==> src/rtl/encode_164.sv <==
// Sequential 16-to-4 encoder: accepts a multi-hot vector, then emits one index per set bit.
// Optional build macro ENCODE_164_MSB_FIRST_EN selects highest-bit-first emission order.
module encode_164 (
    input  logic        clk,
    input  logic        rst_n,
    input  logic        in_valid,
    output logic        in_ready,
    input  logic [15:0] in_vec,
    output logic        out_valid,
    input  logic        out_ready,
    output logic [3:0]  out_idx,
    output logic        out_last,
    output logic        zero_err,
    output logic        busy
);

    localparam logic [0:0] ST_IDLE = 1'b0;
    localparam logic [0:0] ST_SCAN = 1'b1;

    logic [0:0]  state, state_n;
    logic [15:0] pending, pending_n;
    logic [3:0]  idx_n;
    logic        last_n;
    logic        zero_n;
    logic        accept;
    logic        emit;

    // Position of the set bit that is emitted next from v.
    function automatic logic [3:0] pick(input logic [15:0] v);
        logic [3:0] r;
        r = 4'h0;
`ifdef ENCODE_164_MSB_FIRST_EN
        for (int i = 0; i < 16; i++)
            if (v[i]) r = i[3:0];
`else
        for (int i = 15; i >= 0; i--)
            if (v[i]) r = i[3:0];
`endif
        return r;
    endfunction

    function automatic logic single(input logic [15:0] v);
        return (v != 16'h0000) && ((v & (v - 16'd1)) == 16'h0000);
    endfunction

    assign in_ready = (state == ST_IDLE);
    assign accept   = in_valid && in_ready;
    assign emit     = out_valid && out_ready;

    // NOTE: every always_comb output gets a default first so no path infers a latch.
    always_comb begin
        state_n   = state;
        pending_n = pending;
        idx_n     = out_idx;
        last_n    = out_last;
        zero_n    = 1'b0;
        case (state)
            ST_IDLE: begin
                if (accept) begin
                    if (in_vec == 16'h0000) begin
                        zero_n = 1'b1;
                    end else begin
                        pending_n = in_vec;
                        state_n   = ST_SCAN;
                        idx_n     = pick(in_vec);
                        last_n    = single(in_vec);
                    end
                end
            end
            ST_SCAN: begin
                if (emit) begin
                    pending_n = pending & ~(16'h0001 << out_idx);
                    if (pending_n == 16'h0000) begin
                        state_n = ST_IDLE;
                        idx_n   = 4'h0;
                        last_n  = 1'b0;
                    end else begin
                        idx_n  = pick(pending_n);
                        last_n = single(pending_n);
                    end
                end
            end
            default: state_n = ST_IDLE;
        endcase
    end

    // NOTE: sequential state uses non-blocking assignments so all registers update together.
    always_ff @(posedge clk or negedge rst_n) begin
        if (!rst_n) begin
            state     <= ST_IDLE;
            pending   <= 16'h0000;
            out_idx   <= 4'h0;
            out_last  <= 1'b0;
            out_valid <= 1'b0;
            zero_err  <= 1'b0;
            busy      <= 1'b0;
        end else begin
            state     <= state_n;
            pending   <= pending_n;
            out_idx   <= idx_n;
            out_last  <= last_n;
            out_valid <= (state_n == ST_SCAN);
            zero_err  <= zero_n;
            busy      <= (state_n == ST_SCAN);
        end
    end

endmodule

==> config.mk <==
export PLATFORM = ihp-sg13g2
export DESIGN_NAME = encode_164
export DESIGN_NICKNAME = d
export VERILOG_FILES = /design/src/rtl/encode_164.sv
export SDC_FILE = /design/constraint.sdc
export NUM_CORES = 1
export LEC_CHECK = 0
export ABC_AREA = 0
export BUFFER_PORTS_ARGS = -buffer_cell sg13g2_buf_2
export CAP_MARGIN = 10
export CORE_ASPECT_RATIO = 0.9
export CORE_UTILIZATION = 64
export CTS_BUF_LIST = sg13g2_buf_16
export CTS_CLUSTER_DIAMETER = 200
export DETAILED_ROUTE_END_ITERATION = 8
export GPL_ROUTABILITY_DRIVEN = 0
export HOLD_SLACK_MARGIN = 0.02
export PLACE_DENSITY = 0.88
export SYNTH_ARGS = -nofsm -noshare
export SYNTH_HDL_FRONTEND = slang
export SYNTH_SLANG_ARGS = --single-unit
==> constraint.sdc <==
create_clock -name clk -period 3.6 [get_ports clk]
set_input_delay 0.18 -clock clk [delete_from_list [all_inputs] [get_ports clk]]
set_output_delay 0.18 -clock clk [all_outputs]
set_load 0.01 [all_outputs]
==> ihp-sg13g2_excerpts/config.mk <==
# Excerpt of ihp-sg13g2/config.mk
# The design's config.mk overrides what is set with ?=.
export DONT_USE_CELLS += \
sg13g2_lgcp_1 \
sg13g2_sighold \
sg13g2_slgcp_1 \
sg13g2_dfrbp_2
export CORE_MARGIN ?= 17.5
export PLACE_DENSITY ?= 0.65
export MIN_ROUTING_LAYER    ?= Metal2
export MAX_ROUTING_LAYER    ?= Metal5
==> ihp-sg13g2_excerpts/tech.lef <==
# Excerpt of ihp-sg13g2/lef/sg13g2_tech.lef
LAYER Metal2
  TYPE ROUTING ;
  DIRECTION VERTICAL ;
  PITCH 0.48 ;
  WIDTH 0.20 ;
END Metal2
LAYER Metal3
  TYPE ROUTING ;
  DIRECTION HORIZONTAL ;
  PITCH 0.42 ;
  WIDTH 0.20 ;
END Metal3
LAYER Metal4
  TYPE ROUTING ;
  DIRECTION VERTICAL ;
  PITCH 0.48 ;
  WIDTH 0.20 ;
END Metal4
LAYER Metal5
  TYPE ROUTING ;
  DIRECTION HORIZONTAL ;
  PITCH 0.42 ;
  WIDTH 0.20 ;
END Metal5
# Excerpt of ihp-sg13g2/lef/sg13g2_stdcell.lef
SITE CoreSite
  CLASS CORE ;
  SIZE 0.48 BY 3.78 ;
END CoreSite
==> ihp-sg13g2_excerpts/setRC.tcl <==
# Excerpt of ihp-sg13g2/setRC.tcl
# Resistance in kohm and capacitance in pF, per um of wire. Final timing uses extracted values instead.
set_layer_rc -layer Metal2 -resistance 2.53519E-03 -capacitance 1.69121E-04
set_layer_rc -layer Metal3 -resistance 1.54329E-03 -capacitance 1.82832E-04
set_layer_rc -layer Metal4 -resistance 6.31424E-04 -capacitance 1.66454E-04
set_layer_rc -layer Metal5 -resistance 6.84051E-04 -capacitance 8.57431E-05
set_wire_rc -signal -resistance 2.07259E-03 -capacitance 1.73072E-04
set_wire_rc -clock -resistance 2.48603E-03 -capacitance 1.44812E-04
==> ihp-sg13g2_excerpts/cells.lib <==
/* Parts of the Liberty data used for synthesis and timing (excerpt, values as in the source).
   Cells: for some kinds of gate, the type with the most total area after synthesis (run 1). It also
   covers part of the worst setup path after layout (run 1). Some of that path's arcs have their
   delay table, in full. Further tables are examples, with their first few index points only. Other
   cells, attributes and tables are omitted. */
/* ihp-sg13g2/lib/sg13g2_stdcell_typ_1p20V_25C.lib */
library (sg13g2_stdcell_typ_1p20V_25C) {
  delay_model : table_lookup;
  capacitive_load_unit (1,pf);
  leakage_power_unit : "1pW";
  time_unit : "1ns";
  voltage_unit : "1V";
  nom_temperature : 25;
  nom_voltage : 1.2;
  operating_conditions (sg13g2_stdcell_typ_1p20V_25C) {
    process : 1;
    temperature : 25;
    voltage : 1.2;
  }
  lu_table_template (TIMING_DELAY_7x7ds1) {
    variable_1 : input_net_transition;
    variable_2 : total_output_net_capacitance;
  }
  power_lut_template (passive_POWER_7x1ds1) {
    variable_1 : input_transition_time;
  }
  cell (sg13g2_a22oi_1) {
    area : 10.8486;
    cell_leakage_power : 138.865;
    pin (Y) {
      direction : "output";
      function : "!((A1*A2)+(B1*B2))";
    }
    pin (A1) {
      direction : "input";
      capacitance : 0.00310361;
      rise_capacitance : 0.00308057;
      fall_capacitance : 0.00312665;
    }
    pin (A2) {
      direction : "input";
      capacitance : 0.00309569;
      rise_capacitance : 0.00314706;
      fall_capacitance : 0.00304433;
    }
    pin (B1) {
      direction : "input";
      capacitance : 0.00303787;
      rise_capacitance : 0.00317505;
      fall_capacitance : 0.0029007;
    }
    pin (B2) {
      direction : "input";
      capacitance : 0.00301539;
      rise_capacitance : 0.00307879;
      fall_capacitance : 0.002952;
    }
  }
  cell (sg13g2_dfrbpq_1) {
    area : 48.9888;
    cell_leakage_power : 510.516;
    pin (Q) {
      direction : "output";
      function : "IQ";
      timing () {
        related_pin : "CLK";
        timing_sense : non_unate;
        timing_type : rising_edge;
        cell_rise (TIMING_DELAY_7x7ds1) {
          index_1 ("0.0186, 0.0966, 0.174, 0.3294, 0.6408, 1.263, 2.5074");
          index_2 ("0.001, 0.0234, 0.039, 0.0648, 0.108, 0.18, 0.3");
          values ( \
            "0.156312, 0.221556, 0.264872, 0.336742, 0.456284, 0.655461, 0.98727", \
            "0.193883, 0.259702, 0.303134, 0.374646, 0.494267, 0.693571, 1.02603", \
            "0.219552, 0.28525, 0.328671, 0.400172, 0.519756, 0.718981, 1.05283", \
            "0.258003, 0.323679, 0.367198, 0.438686, 0.558207, 0.75734, 1.0894", \
            "0.313349, 0.378983, 0.422406, 0.494019, 0.613563, 0.812697, 1.14462", \
            "0.389671, 0.455303, 0.498808, 0.570266, 0.689911, 0.889149, 1.22102", \
            "0.492522, 0.55849, 0.601935, 0.673454, 0.793027, 0.992345, 1.32417" \
          );
        }
      }
    }
    pin (CLK) {
      direction : "input";
      capacitance : 0.00276968;
      rise_capacitance : 0.00296935;
      fall_capacitance : 0.00253673;
      internal_power () {
        rise_power (passive_POWER_7x1ds1) {
          index_1 ("0.0186, 0.0966, 0.174");
          values ( \
            "0.0110468, 0.0106605, 0.0106869" \
          );
        }
      }
    }
    pin (D) {
      direction : "input";
      capacitance : 0.00141962;
      rise_capacitance : 0.00140953;
      fall_capacitance : 0.00142972;
    }
    pin (RESET_B) {
      direction : "input";
      capacitance : 0.00508666;
      rise_capacitance : 0.00509659;
      fall_capacitance : 0.00507838;
    }
    ff (IQ,IQN) {
      clear : "RESET_B'";
      clocked_on : "CLK";
      next_state : "D";
    }
  }
  cell (sg13g2_nand4_1) {
    area : 10.8864;
    pin (Y) {
      direction : "output";
      function : "!(A*B*C*D)";
      timing () {
        related_pin : "B";
        timing_sense : negative_unate;
        timing_type : combinational;
        cell_fall (TIMING_DELAY_7x7ds1) {
          index_1 ("0.0186, 0.0966, 0.174, 0.3294, 0.6408, 1.263, 2.5074");
          index_2 ("0.001, 0.0234, 0.039, 0.0648, 0.108, 0.18, 0.3");
          values ( \
            "0.0712232, 0.249198, 0.371532, 0.573904, 0.912287, 1.4768, 2.41725", \
            "0.0971045, 0.281225, 0.404159, 0.607289, 0.945852, 1.51009, 2.45048", \
            "0.115536, 0.311595, 0.435433, 0.638403, 0.97753, 1.54208, 2.48256", \
            "0.142168, 0.366828, 0.495835, 0.701153, 1.0408, 1.60588, 2.54714", \
            "0.179651, 0.458491, 0.602686, 0.821321, 1.16821, 1.73442, 2.67545", \
            "0.235331, 0.597597, 0.774187, 1.02576, 1.4034, 1.98936, 2.93715", \
            "0.322433, 0.80121, 1.02814, 1.34115, 1.78887, 2.44142, 3.4374" \
          );
        }
      }
    }
    pin (A) {
      direction : "input";
      capacitance : 0.00287103;
      rise_capacitance : 0.00290247;
      fall_capacitance : 0.00283958;
    }
    pin (B) {
      direction : "input";
      capacitance : 0.00301034;
      rise_capacitance : 0.00310698;
      fall_capacitance : 0.00291369;
    }
    pin (C) {
      direction : "input";
      capacitance : 0.00302907;
      rise_capacitance : 0.00313842;
      fall_capacitance : 0.00291972;
    }
    pin (D) {
      direction : "input";
      capacitance : 0.00299934;
      rise_capacitance : 0.00312127;
      fall_capacitance : 0.00287742;
    }
  }
  cell (sg13g2_o21ai_1) {
    area : 9.072;
    cell_leakage_power : 126.64;
    pin (Y) {
      direction : "output";
      function : "!((A1+A2)*B1)";
    }
    pin (A1) {
      direction : "input";
      capacitance : 0.00337155;
      rise_capacitance : 0.00346418;
      fall_capacitance : 0.00327892;
    }
    pin (A2) {
      direction : "input";
      capacitance : 0.0033406;
      rise_capacitance : 0.00352754;
      fall_capacitance : 0.00315366;
    }
    pin (B1) {
      direction : "input";
      capacitance : 0.00320963;
      rise_capacitance : 0.00329962;
      fall_capacitance : 0.00311964;
    }
  }
}
# Word level (Yosys, flattened, before mapping)
# Cells that the tools add are included.
# Widths: inputs -> output; s select.
# word_totals
inputBits	20
reg_bits	23
# classes
addsub	2
reduce_logical	11
shifts	1
muxes	54
bitwise_logic	5
eq_ne	3
# ops
cell	n
$mux 4	36
$logic_not 16->1	4
$and 16x16->16	3
$mux 16	3
$pmux 16 s2	1
$reduce_bool 16->1	2
$sub 16x1->16 const B	2
$not 16->16	1
$shl 1x4->16 const A	1
$mux 1	11
$pmux 4 s2	1
$logic_and 1x1->1	4
$ne 2x1->1 const B	2
$pmux 1 s2	2
$reduce_and 3->1	1
$ne 2x2->1 const B	1
$not 1->1	1

# Logic depth before layout (Yosys ltp)
# Gate-level depths: netlist (run 1).
# depth
depth_word	22
depth_mapped	10
depth_no_buf	7

# Worst setup path before layout (run 1)
# No wires, ideal clock.
# synth_path
kind	flip-flop to flip-flop
startpoint	register out_idx[0]
endpoint	register state
path_slack_ns	2.316
setup_time_ns	0.119
arrival_time_ns	1.165
path_stages_with_launch	8
cell_sequence	dfrbpq_1 buf_2 mux2_1 o21ai_1 and3_1 and2_1 nand3_1 a21o_1
# synth_via
elab_chain_cells	7
# synth_lines
element	line_no	source
from (decl)	11	output logic [3:0] out_idx,
from (signal assigned)	100	out_idx <= idx_n;
$shl 1x4->16	72	pending_n = pending & ~(16'h0001 << out_idx);
$not 16->16	72	
$and 16x16->16	72	
$logic_not 16->1	73	if (pending_n == 16'h0000) begin
$mux 1	73	
$mux 1	71	if (emit) begin
$pmux 1 s2	57	case (state)
net state_n	20	logic [0:0] state, state_n;
to (signal assigned)	98	state <= state_n;
to (decl)	20	
# The timed path passes the listed nets, and every way through them passes these cells.
# A chain may end at the register's enable or synchronous reset.

# Worst setup path in the final report (run 1)
# layout_path
startpoint	register out_idx[1]
endpoint	register out_last
# layout_via
elab_chain_cells	10
# layout_lines
element	line_no	source
$shl 1x4->16 (*)	72	
$not 16->16 (*)	72	
$and 16x16->16 (*)	72	
$sub 16x1->16	43	return (v != 16'h0000) && ((v & (v - 16'd1)) == 16'h0000);
$and 16x16->16	43	
$logic_not 16->1	43	
$logic_and 1x1->1	43	
$mux 1 (*)	73	
$mux 1 (*)	71	
$pmux 1 s2 (*)	57	
to (signal assigned)	101	out_last <= last_n;
to (decl)	12	output logic out_last,
# Every way passes the cells marked *; elsewhere a longest branch is shown, timed or not. The select of a mux whose other input is x is not followed.

# Cells and area after synthesis (run 1), for the excerpt's cell types
# synth_cell_usage
cell	n	total_area_um2
dfrbpq_1	23	1126.7
o21ai_1	49	444.5
a22oi_1	26	282.1
nand4_1	5	54.4
other types (26)	206	1888.8
all cells	309	3796.6

# Worst setup path after layout (run 1), arc by arc
# Loads are pin plus wire capacitance. Wire resistance can move a delay away from a plain table lookup.
# layout_launch
kind	flip-flop to flip-flop
launch_clock_arrival_ns	0.1360
# layout_arcs
cell	arc	edge_in_out	input_wire_delay_ns	in_slew_ns	output_load_pF	arc_delay_ns	t_out_ns
dfrbpq_1	CLK to Q	rise to rise	0.0000	0.0220	0.0078	0.1778	0.3138
buf_1	A to X	rise to rise	0.0001	0.0418	0.0399	0.1707	0.4846
buf_1	A to X	rise to rise	0.0011	0.1678	0.0360	0.2041	0.6898
inv_2	A to Y	rise to fall	0.0003	0.1528	0.0415	0.1300	0.8201
nor2_1	A to Y	fall to rise	0.0002	0.1058	0.0087	0.1153	0.9356
nand3b_1	A_N to Y	rise to rise	0.0001	0.1076	0.0039	0.0998	1.0354
nand4_1	C to Y	rise to fall	0.0000	0.0515	0.0140	0.1940	1.2294
nor4_1	D to Y	fall to rise	0.0003	0.1835	0.0075	0.1973	1.4270
nand4_1	B to Y	rise to fall	0.0001	0.1955	0.0061	0.1644	1.5915
o21ai_1	A2 to Y	fall to rise	0.0001	0.1189	0.0030	0.1086	1.7001
# layout_capture
arrival_time_ns	1.7001
required_time_ns	3.6040
path_slack_ns	1.9039

==> results.tsv, run 1 <==
metric	value	unit
synthFlopType	dfrbpq_1	
rrSetupSlack	1900	ps
wl_metal4	701	µm
multi_input_area	2360	µm²
dp.cells	344	
die_x	116	µm
grt_overflow	0	
synth-xor-area-share	0	%
drt-metal2-wl	4170	µm
hold_viol	0	
grt_use_total	9.67	%
min_period	1700	ps
vias_per_cell	6.97	
cp.required	3600	ps
syn_inst	309	
crit_type	flop to flop	
synth_mux_area_share	3.35	%
start_util	69.2	%
ant_nets	0	
ys_seq_area_share	29.7	%
rows	18	
cts-buffers-inserted	5	
status	completed	
cts_sinks	23	
max-vdd-ir-drop	0.00441	V
cts_tree	done	
stdcell_area	4290	µm²
drt_pass1_iterations	4	
antenna_found_initial	0	
area_growth	12.9	%
seq_area	1130	µm²
synth_cell_types	30	
syn-num-nets	329	
slew_headroom	86.0	%
ios	29	
rsz0062_at_grt	false	
crit_buf_inv	3	
core-area	5490	µm²
maxCapViolCount	0	
cts_resized	0	
fillerInstances	245	
post-route-period-util	47.1	%
synth_simple_gate_area_share	31.5	%
max_stage_delay	200	ps
min_path_type	input port to async pin	
wl_metal3	3970	µm
power	0.00164	W
drv_slew	0	
initialDrtViolationCount	189	
crit_chain	buf_1 > buf_1 > inv_2 > nor2_1 > nand3b_1 > nand4_1 > nor4_1 > nand4_1 > o21ai_1	
cp_top_family	simple AND/OR/NAND/NOR gates	
portBuffers	28	
syn-cell-area	3800	µm²
wire_per_inst	25.3	µm
power_density	382	nW/µm²
diodes	0	
placedInstanceArea	4060	µm²
fp.dieH	108	µm
synth.avg_cell_area	12.3	µm²
max_slew.worst_pin.slew	351	ps
cp.arrival	1700	ps
endpoint_kind	flop	
grt_pass1_vias	2289	
cts-htree-levels	2	
fin_setup_tns	0	ps
num_vias	2441	
clockBufferDepth	2	
drv_fanout	0	
start_kind	flop	
maxUsedRoutingLayer	Metal5	
totalWireLength	8860	µm
grt_pass1_wl	14000	µm
cts_setup_buffers	0	
drc	0	
cts_hold_buf	0	
hold_ws	216	ps
ys_warn_count	1	
setup_viol	0	
clkLatencyLatePin	140	ps
num_tap_cells	0	
synth_comb_area_leader	simple AND/OR/NAND/NOR gates	
synth_seq_cells	23	
worst_path_max_delay_cell	buf_1	
dieArea	12600	µm²
place_hpwl	6900	µm
grt_max_degree	9	
cts-root-buf	buf_16	
clkTransAtPathRegs	20	ps
synth-compound-area-share	27.2	%
cellLeakagePower	99.6	nW
nets	371	
final_cells	350	
cp_max_fo	8	
drive_gt1_share	11.7	%
fmax	590	MHz
skew	3.19	ps
[state kept, by name, summed over array words and instances, names as in the netlist]
signal,flops
state,1
zero_err,1
pending,16
out_idx,4
out_last,1
[worst paths after layout]
kind,cells after the start,to,from
setup / recovery,9,out_last,out_idx[1]
max in group asynchronous,3,out_last,rst_n
hold / removal,1,pending[15],rst_n
min in group clk,3,zero_err,in_valid
hold reg to reg,2,pending[0],pending[0]
setup reg to reg,9,out_last,out_idx[1]
[metrics by stage]
step,setup slack (ps),util [%]
floorplan,2320,-
CTS,1980,78.1
detailed placement,1940,73.9
finish,1900,78.1
global route,1770,78.1
global placement,1990,73.9
[power by group]
part	total [W]	internal (W)	switching, W
registers	0.000587	0.000493	0.0000946
clock network	0.000284	0.000203	0.0000806
logic	0.000769	0.000307	0.000462
[area by class of cell]
cell class,count,area share [%]
Clock buffer,5,5.29
Clock inverter,1,0.127
Inverter,30,3.85
Multi-Input combinational cell,242,55.0
Sequential cell,23,26.3
Timing Repair Buffer,49,9.48
[placed cells by master, fill, tap and decap left out, types with 3 or more instances in the layout]
| cell type | synthesis | final |
|---|---|---|
| a21o_1 | 9 | 9 |
| a21oi_1 | 18 | 18 |
| a22oi_1 | 26 | 26 |
| and2_1 | 4 | 4 |
| and3_1 | 3 | 3 |
| buf_1 | 5 | 21 |
| buf_16 | 0 | 5 |
| buf_2 | 5 | 28 |
| dfrbpq_1 | 23 | 23 |
| inv_1 | 29 | 30 |
| mux2_1 | 7 | 7 |
| nand2_1 | 33 | 33 |
| nand2b_1 | 5 | 5 |
| nand3_1 | 14 | 14 |
| nand3b_1 | 5 | 5 |
| nand4_1 | 5 | 5 |
| nor2_1 | 24 | 24 |
| nor2b_1 | 9 | 9 |
| nor3_1 | 6 | 6 |
| nor4_1 | 3 | 3 |
| nor4_2 | 4 | 4 |
| o21ai_1 | 49 | 49 |
| or2_1 | 13 | 13 |
[logic make-up (layout without fill, tap and decap cells)]
family	after synthesis	after routing
compound gates	104	104
buf+inv	44	85
flops	23	23
mux	7	7
simple gates	131	131
[cell usage after synthesis (4+ instances only)]
cell,n,area (µm²)
a21o_1,9,114
a21oi_1,18,163
a22oi_1,26,282
and2_1,4,36.3
buf_1,5,36.3
buf_2,5,45.4
dfrbpq_1,23,1130
inv_1,29,158
mux2_1,7,127
nand2_1,33,240
nand2b_1,5,45.4
nand3_1,14,127
nand3b_1,5,63.5
nand4_1,5,54.4
nor2_1,24,174
nor2b_1,9,81.6
nor3_1,6,54.4
nor4_2,4,87.1
o21ai_1,49,445
or2_1,13,118
[per-layer routing]
| layer | vias up | track usage, % |
|---|---|---|
| Metal1 | 1189 | - |
| Metal4 | 2 | 0.408 |
| Metal5 | - | 0 |
| Metal3 | 143 | 15.1 |
| Metal2 | 1107 | 24.4 |
No activity file was read; power rests on OpenSTA's default activity.
==> run 2, diff against run 1 <==
Settings changed: CORE_UTILIZATION 64 to 54, PLACE_DENSITY 0.88 to 0.79.
Clock period 3.6 ns to 1.5 ns, I/O delays scaled along.
==> results.tsv, run 2 (same netlist as run 1, synthesis figures left out) <==
metric	value	unit	change
status	completed		
drt_pass1_iterations	4		unchanged
mostFrequentLayoutCells	o21ai_1, buf_1, buf_2		
min_path_type	input port to flop		
cts_tree	done		
place_hpwl	7250	µm	+5.1%
max_slew.worst_pin.slew	237	ps	-113 ps
cp.required	1510	ps	-2090 ps
initialDrtViolationCount	209		+11%
rrSetupSlack	80	ps	-1830 ps
fmax	703	MHz	+19%
min_period	1420	ps	-274 ps
diodes	0		unchanged
num_tap_cells	0		unchanged
grt_overflow	0		unchanged
wire_per_inst	25.0	µm	-1.2%
nets	394		+6.2%
pre_cts_slack	70.4	ps	-1870 ps
die_x	123	µm	+6.2%
portBuffers	28		unchanged
fp.dieH	115	µm	+6.0%
cp_max_fo	8		unchanged
crit_end	out_idx[3]		
placedInstanceArea	4200	µm²	+3.5%
grt_pass1_vias	2319		+1.3%
final_common_cell	o21ai_1		
setup_ws	77.4	ps	-1830 ps
final_cells	373		+6.6%
post-route-period-util	94.8	%	+48 points
ant_nets	0		unchanged
crit_type	flop to flop		
start_util	57.2	%	-12 points
ios	29		unchanged
seq_area	1130	µm²	+0.32%
r2r-end	out_idx[3]		
reg.largest.list	pending x16, out_idx x4		
skew	1.17	ps	-2.02 ps
cp.arrival	1430	ps	-270 ps
area_growth	18.4	%	
cts_sinks	23		unchanged
grt_use_total	9.25	%	-0.42 points
vias_per_cell	6.61		-5.2%
utilization	67.7	%	-10 points
fillerInstances	358		+46%
power_density	913	nW/µm²	+140%
worstRegToRegCells	8		-1
num_vias	2467		+1.1%
endpoint_kind	flop		
hold_viol	0		unchanged
clkTransAtPathRegs	20	ps	about the same
grt_max_degree	9		unchanged
rows	20		+2
setup_viol	0		unchanged
antenna_found_initial	0		unchanged
cellLeakagePower	158	nW	+58%
max-vdd-ir-drop	0.00929	V	+110%
top_register	pending		
cts-buffers-inserted	5		unchanged
stdcell_area	4500	µm²	+4.9%
dp.cells	361		+4.9%
cts-htree-levels	2		unchanged
drc	0		unchanged
core-area	6640	µm²	+21%
clkLatencyLatePin	130	ps	about the same
clockBufferDepth	2		unchanged
crit_start	out_idx[0]		
drive_gt1_share	13.9	%	+2.2 points
power	0.00411	W	+150%
start_kind	flop		
cts_hold_buf	0		unchanged
drv_slew	0		unchanged
cts-root-buf	buf_16		
multi_input_area	2370	µm²	+0.54%
grt_pass1_wl	14800	µm	+5.8%
totalWireLength	9330	µm	+5.3%
r2r_start	out_idx[0]		
slew_headroom	90.5	%	+4.5 points
drv_fanout	0		unchanged
maxCapViolCount	0		unchanged
dieArea	14100	µm²	+13%
largest_register_ffs	16		unchanged
[run 2: cell count changes in the layout (fill, tap and decap cells not counted), sizes merged]
| cell | previous run | this run |
|---|---|---|
| buf | 54 | 77 |
[run 2: layer usage]
metal	share of wire, %	GRT usage [%]	vias up	wire length (µm)
Metal5	0	0	-	0
Metal4	5.6	0.106	0	521
Metal3	45	13.7	87	4200
Metal2	49	25.1	1142	4600
Metal1	-	-	1238	-
[run 2: worst max-delay path: stages, from the launching register on]
cell and delay (ps):
dfrbpq_2 240, buf_2 130, mux2_1 160, o21ai_1 120, o21ai_1 130, nor3_2 180, nor2b_1 170, a21oi_1 90
a21oi_1 80
[run 2: worst min-delay path by stage]
| stage | start | end | cells after the start |
|---|---|---|---|
| 2_1_floorplan | rst_n | out_idx[0] | 0 |
| 3_5_place_dp | in_valid | zero_err | 3 |
| 4_1_cts | in_valid | zero_err | 3 |
| 3_3_place_gp | in_valid | zero_err | 3 |
| 6_report | in_valid | zero_err | 3 |
| 5_1_grt | in_valid | zero_err | 3 |
[run 2: timing repair]
| item | CTS | global route |
|---|---|---|
| endpoints found under the setup margin | 1 | 5 |
| hold endpoints to repair | 0 | 0 |
| resized for setup | 1 | 7 |
| setup buffers | 0 | 6 |
| pin swaps | 0 | 6 |
[run 2: area by class of cell]
type	instances	area share, %
inverter	30	3.67
sequential	23	25.1
multi-input combinational	242	52.7
timing repair buffer	72	13.4
clock inverter	1	0.121
clock buffer	5	5.04
[run 2: power by group]
part	switching, W	internal, W	total [W]
combinational	0.00115	0.000848	0.00200
sequential	0.000245	0.00119	0.00143
clock	0.000184	0.000487	0.000671
[run 2: metrics by stage]
| stage | hold slack [ps] | TNS, ps |
|---|---|---|
| global placement | 247 | 0 |
| global route | 125 | -42.7 |
| finish | 111 | 0 |
| floorplan | 172 | 0 |
| detailed placement | 256 | 0 |
| CTS | 110 | 0 |
==> run 3, diff against run 2 <==
Settings changed: CORE_UTILIZATION 54 to 64, PLACE_DENSITY 0.79 to 0.87.
Clock period 1.5 ns to 1.7 ns, I/O delays scaled along.
==> results.tsv, run 3 (same netlist as run 1, synthesis figures left out) <==
metric	value	unit	change
status	completed		
fp.dieH	108	µm	-5.7%
clockBufferDepth	2		unchanged
cellLeakagePower	100	nW	-37%
ant_nets	0		unchanged
cts_hold_buf	0		unchanged
totalWireLength	8650	µm	-7.2%
final_common_cell	o21ai_1		
largest_register_ffs	16		unchanged
wl_metal4	658	µm	+26%
pre_cts_slack	263	ps	+193 ps
maxCapViolCount	0		unchanged
grt_overflow	0		unchanged
drive_gt1_share	12.5	%	-1.5 points
crit_type	flop to flop		
min_path_type	input port to flop		
max_slew.worst_pin.slew	351	ps	+113 ps
fmax	673	MHz	-4.2%
reg.largest.list	pending x16, out_idx x4		
grt_pass1_wl	14100	µm	-4.3%
vias_per_cell	6.85		+3.6%
power_density	807	nW/µm²	-12%
start_kind	flop		
clkTransAtPathRegs	20	ps	about the same
initialDrtViolationCount	176		-16%
wl_metal3	3960	µm	-5.9%
cts_sinks	23		unchanged
cts-buffers-inserted	5		unchanged
cts-htree-levels	2		unchanged
final_cells	353		-5.4%
rows	18		-10%
cp.required	1710	ps	+200 ps
top_register	pending		
cp.arrival	1500	ps	+70 ps
ios	29		unchanged
wire_per_inst	24.5	µm	-2.0%
place_hpwl	6760	µm	-6.8%
dp.cells	347		-3.9%
max-vdd-ir-drop	0.00465	V	-50%
die_x	116	µm	-5.8%
grt_use_total	9.66	%	+0.41 points
grt_pass1_vias	2256		-2.7%
setup_viol	0		unchanged
drt-metal2-wl	4030	µm	-12%
cts_setup_buffers	0		unchanged
mostFrequentLayoutCells	o21ai_1, nand2_1, buf_2		
drv_fanout	0		unchanged
fin_setup_tns	0	ps	unchanged
portBuffers	28		unchanged
grt_max_degree	9		unchanged
nets	374		-5.1%
endpoint_kind	flop		
cp_max_fo	7		-1
drv_slew	0		unchanged
slew_headroom	86.0	%	-4.5 points
dieArea	12600	µm²	-11%
num_vias	2419		-1.9%
rsz0062_at_grt	false		
post-route-period-util	87.3	%	-7.5 points
cts_tree	done		
start_util	69.2	%	+12 points
utilization	78.6	%	+11 points
num_tap_cells	0		unchanged
core-area	5490	µm²	-17%
diodes	0		unchanged
area_growth	13.6	%	
min_period	1480	ps	+62.4 ps
hold_viol	0		unchanged
setup_ws	215	ps	+138 ps
clkLatencyLatePin	130	ps	about the same
fillerInstances	241		-33%
antenna_found_initial	0		unchanged
drt_pass1_iterations	4		unchanged
cts_resized	0		-1
skew	1.49	ps	+0.326 ps
cts-root-buf	buf_16		
drc	0		unchanged
[run 3: cell count changes in the layout (fill, tap and decap cells not counted), sizes merged]
cell / previous run / this run
buf: 77 / 57
[run 3: area by class of cell]
| class | count | area, µm² | share of cell area (%) |
|---|---|---|---|
| multi-input cells | 242 | 2360 | 54.6 |
| clock inverters | 1 | 5.44 | 0.126 |
| inverters | 30 | 165 | 3.83 |
| clock buffers | 5 | 227 | 5.26 |
| repair buffers | 52 | 434 | 10.1 |
| flip-flops and latches | 23 | 1130 | 26.1 |
[run 3: worst max-delay path, stage by stage (launching register included)]
cell and delay, ps:
dfrbpq_1 250, buf_2 150, nand3_1 150, o21ai_1 260
nand2_1 90, and3_1 90, nor3_1 120, o21ai_1 120
mux2_1 130
[run 3: per-layer routing]
layer,vias up,global-route usage [%],share of wire (%)
Metal1,1196,-,-
Metal2,1089,24.3,47
Metal3,132,15.4,46
Metal4,2,0.0742,7.6
Metal5,-,0,0.046
[run 3: through the flow]
step                      hold WS (ps)  power [W]  area (µm²)
after CTS                          118    0.00345        4310
after detailed placement           264    0.00283        4080
after global placement             256    0.00280        4080
after floorplan                    182    0.00240        3800
final                              128    0.00348        4310
after global routing               125    0.00371        4310
[run 3: path summary, 6_finish.rpt]
check	from	cells past startpoint	to	slack (ps)
worst max-delay path	out_idx[2]	8	out_idx[2]	220
worst min-delay path	in_valid	3	zero_err	130
worst max register to register	out_idx[2]	8	out_idx[2]	220
worst min register to register	pending[3]	2	pending[3]	350
max in group asynchronous	rst_n	2	pending[0]	1210
min in group asynchronous	rst_n	1	pending[14]	180
[run 3: report_power, final]
group | internal [W] | switching, W
registers | 0.00104 | 0.000206
logic | 0.000664 | 0.000977
clock network | 0.000430 | 0.000163
total | 0.00214 | 0.00135
